--- config.mk ---
export PLATFORM = asap7
export DESIGN_NAME = simple_dma_rd
export DESIGN_NICKNAME = d
export VERILOG_FILES = /design/src/rtl/simple_dma_rd.sv
export SDC_FILE = /design/constraint.sdc
export NUM_CORES = 1
export LEC_CHECK = 0
export BUFFER_PORTS_ARGS = -buffer_cell BUFx2_ASAP7_75t_R
export CAP_MARGIN = 20
export CORE_ASPECT_RATIO = 0.75
export CORE_MARGIN = 2
export CORE_UTILIZATION = 40
export CORNER = BC
export DETAILED_ROUTE_END_ITERATION = 12
export PLACE_DENSITY_LB_ADDON = 0.12
export SYNTH_ARGS = -nofsm -noshare
export SYNTH_HDL_FRONTEND = slang
export SYNTH_SLANG_ARGS = --single-unit
export TNS_END_PERCENT = 5
--- constraint.sdc ---
# times in ps, capacitances in fF
create_clock -name clk -period 382 [get_ports clk]
set_clock_uncertainty 5 [all_clocks]
set_input_delay 38.2 -clock clk [delete_from_list [all_inputs] [get_ports clk]]
set_output_delay 38.2 -clock clk [all_outputs]
set_load 2 [all_outputs]
--- src/rtl/simple_dma_rd.sv ---
// simple_dma_rd: streams len bytes from base out of a fixed-latency memory.
// Credit-gated issue, in-flight tracker, head register plus ring buffer.
module simple_dma_rd #(
  parameter int RD_LAT     = 2,
  parameter int FIFO_DEPTH = 4
) (
  input  logic        clk,
  input  logic        rst_n,
  input  logic        start,
  input  logic [15:0] base,
  input  logic [15:0] len,
  output logic        rd_en,
  output logic [15:0] rd_addr,
  input  logic [7:0]  rd_data,
  output logic        pix_valid,
  output logic [7:0]  pix_data,
  input  logic        pix_ready,
  output logic [15:0] bytes_read,
  output logic        busy,
  output logic        done
);

  localparam int AW = $clog2(FIFO_DEPTH);
  localparam int CW = $clog2(FIFO_DEPTH + 1) + 1;

  typedef enum logic [1:0] {
    IDLE,
    RUN,
    DRAIN
  } state_t;

  state_t          state_q, state_d;
  logic [15:0]     base_q, len_q, off_q;
  logic [15:0]     addr_d;
  logic [RD_LAT-1:0] sr_q;
  logic [CW-1:0]   cnt_q, infl_q;
  logic [AW-1:0]   wp_q, rp_q;
  logic [7:0]      mem_q [FIFO_DEPTH];
  logic            head_v_q;
  logic [7:0]      head_q;
  logic            issue, done_d;
  logic            push, pop, hd_free;
  logic            buf_in, buf_out;
  logic            credit, last_hs;

  assign push    = sr_q[RD_LAT-1];
  assign pop     = head_v_q && pix_ready;
  assign hd_free = !head_v_q || pop;
  assign buf_in  = push && !(hd_free && cnt_q == '0);
  assign buf_out = hd_free && cnt_q != '0;
  assign credit  = (cnt_q + infl_q) < CW'(FIFO_DEPTH);
  assign last_hs = (state_q == DRAIN) && pop &&
                   (bytes_read == len_q - 16'd1);

  assign busy      = (state_q != IDLE);
  assign pix_valid = head_v_q;
  assign pix_data  = head_q;

  // Next state, read issue and completion decision
  always_comb begin
    state_d = state_q;
    issue   = 1'b0;
    done_d  = 1'b0;
    addr_d  = base_q + off_q;
    unique case (state_q)
      IDLE: begin
        if (start) begin
          if (len == 16'd0) begin
            done_d = 1'b1;
          end else begin
            issue   = 1'b1;
            addr_d  = base;
            state_d = (len == 16'd1) ? DRAIN : RUN;
          end
        end
      end
      RUN: begin
        if (credit) begin
          issue = 1'b1;
          if (off_q + 16'd1 == len_q) state_d = DRAIN;
        end
      end
      DRAIN: begin
        if (last_hs) begin
          state_d = IDLE;
          done_d  = 1'b1;
        end
      end
      default: state_d = IDLE;
    endcase
  end

  // State register
  always_ff @(posedge clk or negedge rst_n) begin
    if (!rst_n) state_q <= IDLE;
    else        state_q <= state_d;
  end

  // Transfer control: latched params, issue offset, strobes, byte count
  always_ff @(posedge clk or negedge rst_n) begin
    if (!rst_n) begin
      base_q     <= '0;
      len_q      <= '0;
      off_q      <= '0;
      rd_en      <= 1'b0;
      rd_addr    <= '0;
      done       <= 1'b0;
      bytes_read <= '0;
    end else begin
      rd_en <= issue;
      done  <= done_d;
      if (issue) rd_addr <= addr_d;
      if (state_q == IDLE && start) begin
        base_q     <= base;
        len_q      <= len;
        off_q      <= {15'd0, issue};
        bytes_read <= '0;
      end else begin
        if (issue) off_q <= off_q + 16'd1;
        if (pop)   bytes_read <= bytes_read + 16'd1;
      end
    end
  end

  // In-flight tracking: valid shift line and outstanding read count
  always_ff @(posedge clk or negedge rst_n) begin
    if (!rst_n) begin
      sr_q   <= '0;
      infl_q <= '0;
    end else begin
      sr_q[0] <= rd_en;
      for (int i = 1; i < RD_LAT; i++) sr_q[i] <= sr_q[i-1];
      infl_q <= infl_q + CW'(issue) - CW'(push);
    end
  end

  // Ring buffer storage behind the head register
  always_ff @(posedge clk) begin
    if (buf_in) mem_q[wp_q] <= rd_data;
  end

  // Buffer pointers, occupancy and head register refill
  always_ff @(posedge clk or negedge rst_n) begin
    if (!rst_n) begin
      wp_q     <= '0;
      rp_q     <= '0;
      cnt_q    <= '0;
      head_v_q <= 1'b0;
      head_q   <= '0;
    end else begin
      if (buf_in)  wp_q <= wp_q + AW'(1);
      if (buf_out) rp_q <= rp_q + AW'(1);
      cnt_q <= cnt_q + CW'(buf_in) - CW'(buf_out);
      if (hd_free) begin
        if (cnt_q != '0) begin
          head_v_q <= 1'b1;
          head_q   <= mem_q[rp_q];
        end else if (push) begin
          head_v_q <= 1'b1;
          head_q   <= rd_data;
        end else begin
          head_v_q <= 1'b0;
        end
      end
    end
  end

endmodule

--- asap7_excerpts/config.mk ---
# Excerpt of asap7/config.mk
# The design's config.mk overrides what is set with ?=.
export DONT_USE_CELLS          = *x1p*_ASAP7* *xp*_ASAP7*
export DONT_USE_CELLS          += SDF* ICG*
export PLACE_DENSITY ?= 0.60
export MIN_ROUTING_LAYER       ?= M2
export MIN_CLK_ROUTING_LAYER   ?= M4
export MAX_ROUTING_LAYER       ?= M7
--- asap7_excerpts/tech.lef ---
# Excerpt of asap7/lef/asap7_tech_1x_201209.lef
LAYER M1
  TYPE ROUTING ;
  DIRECTION VERTICAL ;
  PITCH 0.036 ;
  WIDTH 0.018 ;
END M1
LAYER M2
  TYPE ROUTING ;
  DIRECTION HORIZONTAL ;
  WIDTH 0.018 ;
  PITCH 0.045 0.036 ;
END M2
LAYER M3
  TYPE ROUTING ;
  DIRECTION VERTICAL ;
  PITCH 0.036 ;
  WIDTH 0.018 ;
END M3
LAYER M4
  TYPE ROUTING ;
  DIRECTION HORIZONTAL ;
  PITCH 0.048 ;
  WIDTH 0.024 ;
END M4
LAYER M5
  TYPE ROUTING ;
  DIRECTION VERTICAL ;
  PITCH 0.048 ;
  WIDTH 0.024 ;
END M5
LAYER M6
  TYPE ROUTING ;
  DIRECTION HORIZONTAL ;
  PITCH 0.064 ;
  WIDTH 0.032 ;
END M6
LAYER M7
  TYPE ROUTING ;
  DIRECTION VERTICAL ;
  PITCH 0.064 ;
  WIDTH 0.032 ;
  TYPE ROUTING ;
  DIRECTION VERTICAL ;
END M7
# Excerpt of asap7/lef/asap7sc7p5t_28_R_1x_220121a.lef
SITE asap7sc7p5t
  CLASS CORE ;
  SIZE 0.054 BY 0.270 ;
END asap7sc7p5t
--- asap7_excerpts/setRC.tcl ---
# Excerpt of asap7/setRC.tcl
# kohm/um and fF/um, for estimates until the routed wires are extracted.
set_layer_rc -layer M2 -resistance 4.62311E-02 -capacitance 1.84542E-01
set_layer_rc -layer M3 -resistance 3.63251E-02 -capacitance 1.53955E-01
set_layer_rc -layer M4 -resistance 2.03083E-02 -capacitance 1.89434E-01
set_layer_rc -layer M5 -resistance 1.93005E-02 -capacitance 1.71593E-01
set_layer_rc -layer M6 -resistance 1.18619E-02 -capacitance 1.76146E-01
set_layer_rc -layer M7 -resistance 1.25311E-02 -capacitance 1.47030E-01
set_wire_rc -signal -resistance 3.23151E-02 -capacitance 1.73323E-01
set_wire_rc -clock -resistance 5.13971E-02 -capacitance 1.44549E-01
--- asap7_excerpts/cells.lib ---
/* Parts of the Liberty data used for synthesis and timing (excerpt, values as in the source).
   Cells: for some kinds of gate, the type with the most total area after synthesis (run 1). It also
   covers part of the worst setup path after layout (run 1). Some of that path's arcs have their
   delay table, in full. Of an arc's conditions, only those that set its delay on the path are kept.
   Further tables are examples, with their first few index points only. All files have the units and
   conditions of the first. Everything else is left out. */
/* asap7/lib/NLDM/asap7sc7p5t_AO_RVT_FF_nldm_211120.lib.gz */
library (asap7sc7p5t_AO_RVT_FF_nldm_211120) {
  delay_model : table_lookup;
  capacitive_load_unit (1,ff);
  leakage_power_unit : "1pW";
  time_unit : "1ps";
  voltage_unit : "1V";
  nom_temperature : 0;
  nom_voltage : 0.77;
  operating_conditions (PVT_0P77V_0C) {
    process : 1;
    temperature : 0;
    voltage : 0.77;
  }
  power_lut_template (power_template_7x7_x1) {
    variable_1 : input_transition_time;
    variable_2 : total_output_net_capacitance;
  }
  cell (AO21x1_ASAP7_75t_R) {
    area : 0.08748;
    leakage_power () {
      value : 82.0151;
    }
    pin (Y) {
      direction : output;
      function : "(A1 * A2) + (B)";
      max_capacitance : 46.08;
      internal_power () {
        related_pin : "B";
        when : "(!A1 * !A2)";
        rise_power (power_template_7x7_x1) {
          index_1 ("5, 10");
          index_2 ("0.72, 1.44");
          values ( \
            "0.124563, 0.130423", \
            "0.118582, 0.123404" \
          );
        }
      }
    }
    pin (A1) {
      direction : input;
      capacitance : 0.620008;
    }
    pin (A2) {
      direction : input;
      capacitance : 0.634173;
    }
    pin (B) {
      direction : input;
      capacitance : 0.634463;
    }
  }
}
/* asap7/lib/NLDM/asap7sc7p5t_OA_RVT_FF_nldm_211120.lib.gz */
library (asap7sc7p5t_OA_RVT_FF_nldm_211120) {
  lu_table_template (delay_template_7x7_x1) {
    variable_1 : input_net_transition;
    variable_2 : total_output_net_capacitance;
  }
  cell (OA221x2_ASAP7_75t_R) {
    area : 0.23328;
    pin (Y) {
      direction : output;
      function : "(A1 * B1 * C) + (A1 * B2 * C) + (A2 * B1 * C) + (A2 * B2 * C)";
      max_capacitance : 92.16;
      timing () {
        related_pin : "B2";
        timing_sense : positive_unate;
        timing_type : combinational;
        when : "(A1 * !A2 * !B1 * C)";
        cell_fall (delay_template_7x7_x1) {
          index_1 ("5, 10, 20, 40, 80, 160, 320");
          index_2 ("1.44, 2.88, 5.76, 11.52, 23.04, 46.08, 92.16");
          values ( \
            "22.8921, 25.7014, 30.2277, 37.8903, 51.8113, 78.7738, 132.382", \
            "24.1364, 26.9421, 31.4659, 39.1226, 53.0522, 80.017, 133.623", \
            "27.1048, 29.9007, 34.4087, 42.0746, 56.0119, 82.975, 136.591", \
            "33.0725, 35.8975, 40.4665, 48.136, 62.1099, 89.0728, 142.691", \
            "42.0717, 45.0898, 49.8222, 57.7026, 71.7974, 98.8286, 152.444", \
            "55.3093, 58.633, 63.6764, 71.7602, 85.9623, 113.097, 166.848", \
            "76.1415, 79.8407, 85.4017, 93.9413, 108.39, 135.491, 189.229" \
          );
        }
      }
    }
    pin (A1) {
      direction : input;
      capacitance : 0.961795;
    }
    pin (A2) {
      direction : input;
      capacitance : 1.02501;
    }
    pin (B1) {
      direction : input;
      capacitance : 0.942725;
    }
    pin (B2) {
      direction : input;
      capacitance : 1.00898;
    }
    pin (C) {
      direction : input;
      capacitance : 0.985599;
    }
  }
}
/* asap7/lib/NLDM/asap7sc7p5t_SIMPLE_RVT_FF_nldm_211120.lib.gz */
library (asap7sc7p5t_SIMPLE_RVT_FF_nldm_250407) {
  lu_table_template (delay_template_7x7) {
    variable_1 : input_net_transition;
    variable_2 : total_output_net_capacitance;
  }
  cell (FAx1_ASAP7_75t_R) {
    area : 0.20412;
    pin (CON) {
      direction : output;
      function : "(!A * !B) + (!A * !CI) + (!B * !CI)";
      max_capacitance : 46.08;
      timing () {
        related_pin : "CI";
        timing_sense : negative_unate;
        timing_type : combinational;
        when : "(A * !B)";
        cell_fall (delay_template_7x7) {
          index_1 ("5, 10, 20, 40, 80, 160, 320");
          index_2 ("0.72, 1.44, 2.88, 5.76, 11.52, 23.04, 46.08");
          values ( \
            "10.9892, 14.0294, 19.9788, 31.7355, 55.1373, 101.879, 195.346", \
            "12.4386, 15.5025, 21.48, 33.2613, 56.6808, 103.44, 196.913", \
            "15.3452, 18.5059, 24.4997, 36.3204, 59.7828, 106.553, 200.036", \
            "19.2568, 23.4233, 30.4684, 42.4802, 65.9482, 112.765, 206.252", \
            "24.2047, 29.6151, 38.8998, 53.9053, 78.3794, 125.249, 218.742", \
            "30.1801, 37.2975, 49.3791, 69.267, 100.411, 150.234, 243.798", \
            "37.2115, 46.3424, 62.2412, 88.3059, 129.615, 193.806, 293.949" \
          );
        }
      }
    }
    pin (SN) {
      direction : output;
      function : "(A * B * !CI) + (A * !B * CI) + (!A * B * CI) + (!A * !B * !CI)";
      max_capacitance : 46.08;
    }
    pin (A) {
      direction : input;
      capacitance : 2.04328;
    }
    pin (B) {
      direction : input;
      capacitance : 2.24198;
    }
    pin (CI) {
      direction : input;
      capacitance : 1.65129;
    }
  }
  cell (NOR2x1_ASAP7_75t_R) {
    area : 0.08748;
    cell_leakage_power : 45.8729;
    leakage_power () {
      value : 45.8729;
    }
    pin (Y) {
      direction : output;
      function : "(!A * !B)";
      max_capacitance : 46.08;
    }
    pin (A) {
      direction : input;
      capacitance : 1.08944;
    }
    pin (B) {
      direction : input;
      capacitance : 1.10419;
    }
  }
  cell (XNOR2x2_ASAP7_75t_R) {
    area : 0.16038;
    cell_leakage_power : 154.365;
    leakage_power () {
      value : 154.365;
    }
    pin (Y) {
      direction : output;
      function : "(A * B) + (!A * !B)";
      max_capacitance : 92.16;
    }
    pin (A) {
      direction : input;
      capacitance : 1.08224;
    }
    pin (B) {
      direction : input;
      capacitance : 1.01434;
    }
  }
}
/* asap7/lib/NLDM/asap7sc7p5t_SEQ_RVT_FF_nldm_220123.lib */
library (asap7sc7p5t_SEQ_RVT_FF_nldm_220123) {
  lu_table_template (delay_template_7x7) {
    variable_1 : input_net_transition;
    variable_2 : total_output_net_capacitance;
  }
  power_lut_template (passive_power_template_7x1) {
    variable_1 : input_transition_time;
  }
  cell (DFFASRHQNx1_ASAP7_75t_R) {
    area : 0.37908;
    leakage_power () {
      value : 190.671;
    }
    pin (QN) {
      direction : output;
      function : "IQN";
      max_capacitance : 46.08;
      timing () {
        related_pin : "CLK";
        timing_sense : non_unate;
        timing_type : rising_edge;
        cell_fall (delay_template_7x7) {
          index_1 ("5, 10, 20, 40, 80, 160, 320");
          index_2 ("0.72, 1.44, 2.88, 5.76, 11.52, 23.04, 46.08");
          values ( \
            "36.5224, 40.4407, 46.7566, 56.3899, 71.9257, 99.6584, 153.253", \
            "38.0546, 41.9779, 48.2945, 57.9249, 73.4601, 101.169, 154.744", \
            "40.8568, 44.7739, 51.0991, 60.73, 76.2625, 103.966, 157.508", \
            "45.0069, 48.9207, 55.2367, 64.8754, 80.4174, 108.155, 161.747", \
            "50.5199, 54.4289, 60.7485, 70.3828, 85.9414, 113.695, 167.257", \
            "57.7569, 61.6462, 67.9493, 77.5765, 93.1119, 120.851, 174.49", \
            "66.8251, 70.6945, 76.9778, 86.5942, 102.135, 129.85, 183.41" \
          );
        }
      }
    }
    pin (CLK) {
      direction : input;
      capacitance : 0.503152;
      internal_power () {
        when : "(!D * !RESETN * !SETN * !QN)";
        rise_power (passive_power_template_7x1) {
          index_1 ("5, 10");
          values ( \
            "0.3345, 0.32966" \
          );
        }
      }
    }
    pin (D) {
      direction : input;
      capacitance : 0.623429;
    }
    pin (RESETN) {
      direction : input;
      capacitance : 0.802909;
    }
    pin (SETN) {
      direction : input;
      capacitance : 1.16446;
    }
    ff (IQN,IQNN) {
      clear : "!SETN";
      clocked_on : "CLK";
      next_state : "!D";
      preset : "!RESETN";
    }
  }
}
Use of the excerpt's cells after synthesis (run 1)
- cells by type (library cell ; count ; area (um^2)):
    DFFASRHQNx1 ; 107 ; 40.562
    AO21x1 ; 98 ; 8.573
    XNOR2x2 ; 52 ; 8.340
    NOR2x1 ; 56 ; 4.899
    FAx1 ; 5 ; 1.021
    OA221x2 ; 2 ; 0.467
    other types (38) ; 571 ; 59.691
    total ; 891 ; 123.551

Cell delays on the worst setup path of the routed design (run 1)
Loads are pin plus wire capacitance. Wire resistance can move a delay away from a plain table lookup.
- path type: reg2reg
- clock arrival at the launching flip-flop: 66.3 ps
- arcs (library cell ; timing arc ; transitions ; wire delay to the input (ps) ; input slew (ps) ; fanout ; load capacitance (fF) ; cell delay (ps) ; output arrival (ps)):
    DFFASRHQNx1 ; CLK -> QN ; rise -> fall ; 0.0 ; 11.3 ; 3 ; 3.58 ; 50.9 ; 117.2
    NOR2x1 ; B -> Y ; fall -> rise ; 0.2 ; 31.1 ; 1 ; 1.91 ; 15.3 ; 132.8
    FAx1 ; CI -> CON ; rise -> fall ; 0.2 ; 20.2 ; 1 ; 0.77 ; 15.6 ; 148.6
    INVx1 ; A -> Y ; fall -> rise ; 0.0 ; 21.3 ; 1 ; 1.76 ; 12.8 ; 161.4
    FAx1 ; CI -> CON ; rise -> fall ; 0.2 ; 16.1 ; 2 ; 2.08 ; 19.9 ; 181.5
    INVx1 ; A -> Y ; fall -> rise ; 0.2 ; 30.6 ; 1 ; 1.73 ; 14.6 ; 196.2
    FAx1 ; CI -> CON ; rise -> fall ; 0.2 ; 18.2 ; 2 ; 2.33 ; 21.6 ; 218.0
    MAJx2 ; C -> Y ; fall -> fall ; 0.1 ; 34.2 ; 2 ; 2.20 ; 27.4 ; 245.6
    OA221x2 ; B2 -> Y ; fall -> fall ; 0.1 ; 11.6 ; 5 ; 4.12 ; 28.9 ; 274.6
    OR5x1 ; D -> Y ; fall -> fall ; 1.0 ; 18.3 ; 1 ; 0.64 ; 33.0 ; 308.6
    AND5x1 ; C -> Y ; fall -> fall ; 0.1 ; 11.4 ; 1 ; 0.69 ; 17.7 ; 326.3
    AO221x1 ; C -> Y ; fall -> fall ; 0.1 ; 7.0 ; 2 ; 1.51 ; 24.1 ; 350.5
    OA211x2 ; B -> Y ; fall -> fall ; 0.2 ; 13.6 ; 2 ; 2.20 ; 29.7 ; 380.4
    OA211x2 ; A2 -> Y ; fall -> fall ; 0.2 ; 13.2 ; 1 ; 0.74 ; 23.2 ; 403.8
    OR3x1 ; A -> Y ; fall -> fall ; 0.1 ; 10.6 ; 1 ; 0.66 ; 19.2 ; 423.0
- data arrival time: 423.1 ps
- required time: 433.7 ps
- setup slack: 10.7 ps

==> key figures, run 1 <==
Clock network
  • Clk slew on worst S/H paths: 11 ps
  • Worst skew pair latency: 68 ps
  • # resized after CTS: 0
  • CTS Buf Count: 17
  • Clock tree root driver cell: BUFx4
  • Clock sink total: 139
  • CTS H-Tree Depth: 4
  • Clock Path Buffers: 2
  • TritonCTS clock tree: built

Route
  • DR DRC count: 0
  • First-pass DRT Iterations: 4
  • Post-Route WL: 2689 microns
  • WL M2: 1231 microns
  • Via count: 8765
  • Avg WL per Cell: 2.136 microns
  • Final ANT Viol Nets: 0
  • DRT iter0 DRCs: 208
  • M3 WL: 1191 microns
  • Routed wl M4: 191 microns
  • Vias per cell: 6.962

Synth
  • Yosys cell types: 44
  • Share of the synthesized area in the top cell type: 0.3283
  • Ys flop type: DFFASRHQNx1
  • Async SR Flop Fraction: 0.7698
  • Largest cells by area after synthesis: DFFASRHQNx1 33%, DFFHQNx1 7.6%, AO21x1 6.9%
  • Largest area contributor in the netlist: DFFASRHQNx1
  • Post-Synthesis Cell Area: 123.6 sq um
  • Synth warnings: 1
  • #FFs+latches synth: 139
  • Mapped Cells: 891
  • Sequential fraction of the synthesis area: 0.4038
  • Syn_area_per_cell: 0.1387 sq um

GRT
  • Largest net degree at the start of global routing: 72
  • First-pass GRT wire length: 4167 microns
  • Gr ovfl total: 0
  • Vias in the first global route: 7698
  • Total Routing Usage GR: 0.06982

Place
  • GP Congestion: 0.5446
  • Port buffer count: 87
  • DP HPWL: 1908 microns

STA
  • Post-route minimum period: 371.3 ps
  • Worst-margin pin slew: 157.1 ps
  • Sum of negative setup slack: 0 ps
  • RSZ-0062 raised after global routing: no
  • Final worst path period share: 0.9721
  • Rel. slew slack: 0.5092
  • Slew Limit Fails: 0
  • Endpoints failing setup: 0
  • Final Hold Violating Endpoints: 0
  • F_max: 2.693 GHz

Setup path
  • Critical Path RT: 434 ps
  • Crit path DAT: 423 ps
  • WS Path Type: reg -> reg
  • Worst R2R Start: base_q[0]
  • Startpoint types: flip-flop
  • Type of destination of the critical path: flip-flop
  • Start point of the critical path: base_q[0]
  • CP Max Fanout: 5

Power
  • Final total power: 3.729 mW
  • Leakage power: 81.58 nW
  • Cell Pwr Density: 25410 mW/mm^2
  • Maximum VDD drop: 0.006341 V

Floorplan
  • Number of core rows: 55
  • DIE AREA: 466.9 sq um
  • Initial core utilization: 0.4120
  • Core area: 299.9 sq um
  • Die height: 19.22 microns
  • Top-Level Pins: 88
  • Chip Width: 24.29 microns

Cells and area
  • Fill cells: 1637
  • Post-layout util: 0.4893
  • Antenna fix cells: 0
  • Layout Nets: 1185
  • Share of cells above drive strength 1: 0.3829
  • Most frequent cells in the layout: 166 x BUFx2, 107 x DFFASRHQNx1, 107 x TIEHIx1
  • P&R area growth vs syn: 18.76%
  • Commonest non-fill, non-tap cell in the layout: BUFx2

Job
  • Max-cap violation count: 0

Worst hold path
  • Worst min path class: in -> async

Outcome
  • Status: finished, final reports clean
-- metrics by stage --
| stage | hold slack [ps] | cells | area, sq um | setup slack [ps] |
|---|---|---|---|---|
| 2_1_floorplan | 16.30 | 997 | 128.2 | 23.38 |
| 3_3_place_gp | 26.62 | 1150 | 134.7 | 23.53 |
| 3_5_place_dp | 27.39 | 1150 | 134.7 | 19.95 |
| 4_1_cts | 2.678 | 1259 | 146.7 | 14.11 |
| 5_1_grt | 0.9789 | 1259 | 146.7 | 0.4010 |
| 6_report | 3.112 | 1259 | 146.7 | 10.66 |
-- logic make-up after synthesis --
group / synth area share
flip-flops: 0.4038
XOR/XNOR: 0.1120
other: 0.0003540
buffers and inverters: 0.07116
AO/OA/AOI/OAI: 0.1955
AND/OR/NAND/NOR: 0.2004
adder cells (fa/ha/maj): 0.01676
-- routing by layer --
metal	track usage	vias up	part of all wire
M1	-	3380	-
M2	0.1754	4935	0.46
M3	0.1256	380	0.44
M4	0.02304	70	0.071
M5	0.01928	0	0.028
M6	0	0	0
M7	0	-	0
-- timing repair --
item,4_1_cts,5_1_grt
setup buffers,0,0
endpoints found under the hold margin,103,0
hold buffers,77,0
-- final cells by class --
type / count / area (sq um) / share of cell area
clock buffers: 28 / 6.036 / 0.04114
clock inverters: 4 / 0.3645 / 0.002484
inverters: 99 / 4.330 / 0.02951
multi-input cells: 593 / 64.84 / 0.4419
flip-flops and latches: 139 / 49.89 / 0.3400
well taps: 110 / 3.208 / 0.02186
tie cells: 107 / 4.680 / 0.03190
repair buffers: 179 / 13.38 / 0.09122
-- synth_stat cells, types with 16 or more instances --
master	n
DFFASRHQNx1	107
INVx1	99
AO21x1	98
BUFx2	56
NOR2x1	56
XNOR2x2	52
NAND2x1	49
OA21x2	46
AND3x1	35
DFFHQNx1	32
AND2x2	31
XOR2x2	31
OR2x2	23
OR3x1	22
OA211x2	21
OAI21x1	16
-- worst paths after layout --
path / to / slack (ps) / cells past startpoint
max: rd_addr[14] / 11 / 14
min: rd_addr[11] / 3 / 2
max reg2reg: rd_addr[14] / 11 / 14
min reg2reg: sr_q[1] / 26 / 1
max in group asynchronous: len_q[10] / 280 / 3
min in group clk: rd_addr[8] / 3 / 4
-- critical path: stages (launching register included) --
cell	delay (ps)
DFFASRHQNx1	51
NOR2x1	15
FAx1	16
INVx1	13
FAx1	20
INVx1	15
FAx1	22
MAJx2	27
OA221x2	29
OR5x1	33
AND5x1	18
AO221x1	24
OA211x2	30
OA211x2	23
OR3x1	19
-- power breakdown --
group,internal (mW),total (mW),switching [mW]
logic,1.07,1.87,0.797
clock network,0.453,0.689,0.235
registers,0.885,1.17,0.287
total,2.41,3.73,1.32
-- registers in the layout, indices dropped and copies added, names as in the netlist, 4 cells and up --
name        cells
cnt_q           4
rd_addr        16
off_q          16
len_q          16
mem_q          32
bytes_read     16
infl_q          4
pix_data        8
base_q         16
Note: power is estimated with default switching activity, not from simulation.
==> run 2, diff against run 1 <==
clock period = 460 ps   (was 382 ps; I/O delays follow)
==> run 2 against run 1 <==
  * Total power decreased by 19%
  * Cell count decreased by 1.7%
  * Final area decreased by 1.8%
  * Combinational power decreased by 19%
  * Sequential power decreased by 15%
  * Worst setup slack improved by 70 ps
  * Sequential share of layout area increased by 0.63 points
  * Clock-buffer cell count decreased by 3
  * Critical endpoint unchanged
  * Largest power group unchanged
==> key figures, run 2 (synthesis results as in run 1) <==
GRT
  • Gr ovfl total: 0
  • Largest net degree at the start of global routing: 71
  • Total Routing Usage GR: 0.06893
  • Vias in the first global route: 7806
  • First-pass GRT wire length: 4119 microns

Power
  • Switching power: 1.089 mW
  • Maximum VDD drop: 0.005084 V
  • Internal power: 1.918 mW
  • Sw Ratio: 0.3621
  • Cell Pwr Density: 20870 mW/mm^2
  • Seq pwr share: 0.330
  • Combinational Power Share: 0.503
  • Leakage power: 78.99 nW
  • Clk pwr share: 0.167

Job
  • Max-cap violation count: 0

STA
  • Post-route minimum period: 379.6 ps
  • Slew Limit Fails: 0
  • Endpoints failing setup: 0
  • RSZ-0062 raised after global routing: no
  • Final Hold Violating Endpoints: 0
  • Sum of negative setup slack: 0 ps
  • Rel. slew slack: 0.3633
  • Worst-margin pin slew: 203.7 ps
  • F_max: 2.635 GHz
  • Final worst path period share: 0.8251

Place
  • Port buffer count: 87
  • DP HPWL: 1880 microns
  • Placed cell count: 1141
  • GP Congestion: 0.5480

Route
  • Avg WL per Cell: 2.138 microns
  • Via count: 8675
  • Vias per cell: 7.013
  • Post-Route WL: 2645 microns
  • DRT iter0 DRCs: 264
  • Final ANT Viol Nets: 0
  • First-pass DRT Iterations: 4
  • DR DRC count: 0

Clock network
  • CTS Buf Count: 17
  • CTS H-Tree Depth: 4
  • Worst skew pair latency: 65 ps
  • # resized after CTS: 0
  • TritonCTS clock tree: built
  • Clk slew on worst S/H paths: 12 ps
  • Clock Path Buffers: 2
  • CTS Hold Buffers Added: 56
  • Clock sink total: 139
  • Clock tree root driver cell: BUFx4
  • Post-CTS setup buffers: 0

Cells and area
  • Register area: 49.89 sq um
  • Commonest non-fill, non-tap cell in the layout: BUFx2
  • P&R area growth vs syn: 16.60%
  • Share of cells above drive strength 1: 0.3709
  • Area of the multi-input gates: 64.84 sq um
  • Largest Register: mem_q
  • Max reg flops: 32
  • Fill cells: 1622
  • Final Instance Count excl. Fillers: 1237
  • Layout Nets: 1163
  • Most frequent cells in the layout: 152 x BUFx2, 107 x DFFASRHQNx1, 107 x TIEHIx1
  • Antenna fix cells: 0
  • Post-layout util: 0.4804

Setup path
  • Critical Path RT: 513 ps
  • Start point of the critical path: off_q[0]
  • Startpoint types: flip-flop
  • R2R setup slack: 80 ps
  • Type of destination of the critical path: flip-flop
  • CP Max Fanout: 9
  • Crit path DAT: 432 ps
  • WS Path Type: reg -> reg
  • Crit path capture: rd_addr[14]
  • Worst R2R Start: off_q[0]
  • Worst R2R Path Depth: 14
  • RR Endpoint: rd_addr[14]

Floorplan
  • Number of core rows: 55
  • Core area: 299.9 sq um
  • Chip Width: 24.29 microns
  • Initial core utilization: 0.4120
  • DIE AREA: 466.9 sq um
  • Die height: 19.22 microns
  • Top-Level Pins: 88

Worst hold path
  • Worst min path class: in -> async

Outcome
  • Status: finished, final reports clean
run 2: cell types whose count changed in the layout (fill, tap and decap cells not counted), sizes merged:
cell  delta
BUF     -25
INV      +3
run 2: routing by layer:
layer / wire [microns] / global-route usage / share of wire / up-vias
M2: 1194 / 0.1709 / 0.45 / 4888
M3: 1183 / 0.1246 / 0.45 / 368
M5: 83 / 0.01946 / 0.031 / 0
M7: 0 / 0 / 0 / -
M4: 184 / 0.02412 / 0.070 / 83
M1: - / - / - / 3336
M6: 0 / 0 / 0 / 0
run 2: worst max-delay path, cell delays in order (launching register included):
cell         delay (ps)
DFFASRHQNx1          63
NOR2x1               17
FAx1                 15
INVx1                13
FAx1                 20
INVx1                14
FAx1                 22
MAJx2                28
OA221x2              29
OR5x1                33
AND5x1               18
AO221x1              23
OA211x2              29
OA211x2              23
OR3x1                19
run 2: layout make-up:
| type | count | area share |
|---|---|---|
| Inverter | 99 | 0.03006 |
| Clock inverter | 7 | 0.004149 |
| Tie cell | 107 | 0.03249 |
| Sequential cell | 139 | 0.3463 |
| Multi-Input combinational cell | 593 | 0.4501 |
| Tap cell | 110 | 0.02226 |
| Timing Repair Buffer | 157 | 0.08046 |
| Clock buffer | 25 | 0.03421 |
run 2: power by group through the flow:
stage                     Combinational (mW)  Sequential (mW)  Clock (mW)
after CTS                               1.52            0.995       0.508
after detailed placement                1.51             1.00           0
final                                   1.51            0.993       0.501
after global routing                    1.59             1.01       0.523
after floorplan                         1.43            0.899           0
after global placement                  1.50             1.00           0
run 2: per-stage QoR:
step	hold WS, ps	worst slack, ps	area, sq um	power, mW
after CTS	0.05401	79.30	143.5	3.023
after global routing	0.4490	69.55	144.1	3.124
final	2.707	80.44	144.1	3.007
after global placement	26.24	87.84	133.9	2.505
after detailed placement	26.82	85.84	133.9	2.509
after floorplan	24.10	101.4	128.2	2.332
run 2: worst min path at each step:
stage              from     endpoint  slack (ps)
2_1_floorplan     rst_n    base_q[0]          24
3_3_place_gp    sr_q[0]      sr_q[1]          26
3_5_place_dp    sr_q[0]      sr_q[1]          27
4_1_cts        base[10]   base_q[10]        0.05
5_1_grt        base[12]   base_q[12]         0.4
6_report          rst_n  rd_addr[10]           3
==> run 3, diff against run 2 <==
clock period = 310 ps   (was 460 ps; I/O delays follow)
==> run 3 against run 2 <==
  * The flow now finishes with violations (negative hold slack, negative setup slack)
  * Combinational power is 68% higher
  * Critical path depth stayed put
  * Clock power is 48% higher
  * Critical endpoint unchanged
  * Core utilization is 2.6 points higher
  * Sequential power is 39% higher
  * Global-route usage is 0.23 points higher
  * Worst setup slack worse by 120 ps
  * Via count is 4.8% higher
==> key figures, run 3 (synthesis results as in run 1) <==
STA
  • PnR worst setup slack: -44.30 ps
  • Rel. slew slack: 0.4589
  • Post-route minimum period: 354.3 ps
  • F_max: 2.822 GHz
  • Final worst path period share: 1.143
  • Sum of negative setup slack: -96.03 ps
  • Slew Limit Fails: 0
  • Worst hold slack: -0.5892 ps
  • Endpoints failing setup: 5
  • Worst-margin pin slew: 173.1 ps
  • RSZ-0062 raised after global routing: yes
  • Final Hold Violating Endpoints: 1

Setup path
  • Worst-path cell chain: NOR2x2, FAx1, INVx1, FAx1, INVx1, FAx1, MAJx2, OA221x2, OR5x1, AND5x1, AO221x1, OA211x2, OA211x2, OR3x1
  • Startpoint types: flip-flop
  • RR Endpoint: rd_addr[14]
  • Worst R2R Start: base_q[0]
  • Critical path's largest stage delay: 50 ps
  • Start point of the critical path: base_q[0]
  • Crit path DAT: 407 ps
  • CP dominant cell by count: FAx1
  • Worst R2R Path Depth: 14
  • Type of destination of the critical path: flip-flop
  • WS Path Type: reg -> reg
  • Max stage delay cell, worst path: DFFASRHQNx1
  • Cell family with most CP delay: compound AO/OA/AOI/OAI gates
  • CP Max Fanout: 5
  • Buf/Inv on CP: 2
  • R2R setup slack: -44 ps
  • Critical Path RT: 362 ps

Clock network
  • Clock Path Buffers: 2
  • Clk slew on worst S/H paths: 13 ps
  • TritonCTS clock tree: built
  • Clock tree root driver cell: BUFx4
  • CTS H-Tree Depth: 4
  • Post-CTS setup buffers: 0
  • Worst skew pair latency: 69 ps
  • CTS Buf Count: 17
  • Clock sink total: 139

Cells and area
  • Share of cells above drive strength 1: 0.4224
  • Most frequent cells in the layout: 202 x BUFx2, 107 x DFFASRHQNx1, 107 x TIEHIx1
  • Max reg flops: 32
  • Area of the multi-input gates: 64.90 sq um
  • Antenna fix cells: 0
  • Register area: 49.89 sq um
  • Post-layout util: 0.5068
  • Largest Register: mem_q
  • Commonest non-fill, non-tap cell in the layout: BUFx2
  • Layout Nets: 1260
  • Fill cells: 1641
  • Final Instance Count excl. Fillers: 1334
  • P&R area growth vs syn: 23.01%

Route
  • Final ANT Viol Nets: 0
  • Via count: 9089
  • Vias per cell: 6.813
  • DRT iter0 DRCs: 189
  • Post-Route WL: 2727 microns
  • First-pass DRT Iterations: 3
  • Avg WL per Cell: 2.044 microns
  • DR DRC count: 0

Power
  • Internal power: 2.992 mW
  • Maximum VDD drop: 0.007871 V
  • Sw Ratio: 0.3576
  • Switching power: 1.665 mW
  • Cell Pwr Density: 30640 mW/mm^2
  • Leakage power: 86.51 nW
  • Combinational Power Share: 0.545
  • Clk pwr share: 0.159
  • Seq pwr share: 0.296

GRT
  • Gr ovfl total: 0
  • Vias in the first global route: 8053
  • First-pass GRT wire length: 4261 microns
  • Largest net degree at the start of global routing: 72
  • Total Routing Usage GR: 0.07119

Floorplan
  • Die height: 19.22 microns
  • Core area: 299.9 sq um
  • Initial core utilization: 0.4120
  • DIE AREA: 466.9 sq um
  • Top-Level Pins: 88
  • Number of core rows: 55
  • Chip Width: 24.29 microns

Job
  • Max-cap violation count: 0

Outcome
  • Failing checks: negative hold slack, negative setup slack
  • Status: finished with violations

Place
  • Port buffer count: 87
  • Placed cell count: 1189
  • DP HPWL: 1951 microns
  • GP Congestion: 0.5476

Worst hold path
  • Worst min path class: in -> async
-- run 3: layout make-up --
type / count / share of cell area
Inverter: 99 / 0.02859
Tap cell: 110 / 0.02111
Clock inverter: 7 / 0.003933
Tie cell: 107 / 0.03079
Timing Repair Buffer: 254 / 0.1282
Multi-Input combinational cell: 593 / 0.4270
Clock buffer: 25 / 0.03214
Sequential cell: 139 / 0.3283
-- run 3: how the worst max path moves through the flow --
stage	to	slack (ps)	depth (start not counted)
after CTS	rd_addr[14]	-41	14
after detailed placement	rd_addr[14]	-35	14
final	rd_addr[14]	-44	14
after global routing	rd_addr[14]	-55	14
after global placement	rd_addr[14]	-34	14
after floorplan	rd_addr[14]	-39	14
-- run 3: tightest hold or removal path: stages --
cell	delay, ps
BUFx2	10
BUFx2	11
BUFx2	13
BUFx6f	21
-- run 3: per-stage QoR --
stage / hold WS [ps] / total power [mW] / instance area, sq um / worst slack (ps)
after CTS: 0.01377 / 4.676 / 151.7 / -40.92
after detailed placement: 27.83 / 3.841 / 138.3 / -35.21
after global routing: 0.3413 / 4.829 / 152.0 / -55.23
after floorplan: 9.097 / 3.463 / 128.3 / -39.42
final: -0.5892 / 4.657 / 152.0 / -44.30
after global placement: 26.70 / 3.834 / 138.3 / -33.65
-- run 3: layer usage --
| layer | track usage | up-vias | wire length, microns |
|---|---|---|---|
| M1 | - | 3529 | - |
| M2 | 0.1794 | 5081 | 1225 |
| M3 | 0.1286 | 400 | 1220 |
| M4 | 0.02478 | 79 | 210 |
| M5 | 0.01696 | 0 | 71 |
| M6 | 0 | 0 | 0 |
| M7 | 0 | - | 0 |
-- run 3: repair_timing --
action | CTS | global route
endpoints found under the hold margin | 196 | 4
endpoints found under the setup margin | 5 | 6
hold buffers | 109 | 4
pin swaps | 12 | 1
resized for setup | 0 | 0
-- run 3: power by group through the flow --
| stage | sequential [mW] | combinational (mW) | clock, mW |
|---|---|---|---|
| after floorplan | 1.34 | 2.13 | 0 |
| after global placement | 1.40 | 2.44 | 0 |
| after detailed placement | 1.39 | 2.45 | 0 |
| after CTS | 1.38 | 2.55 | 0.749 |
| after global routing | 1.40 | 2.66 | 0.771 |
| final | 1.38 | 2.54 | 0.740 |
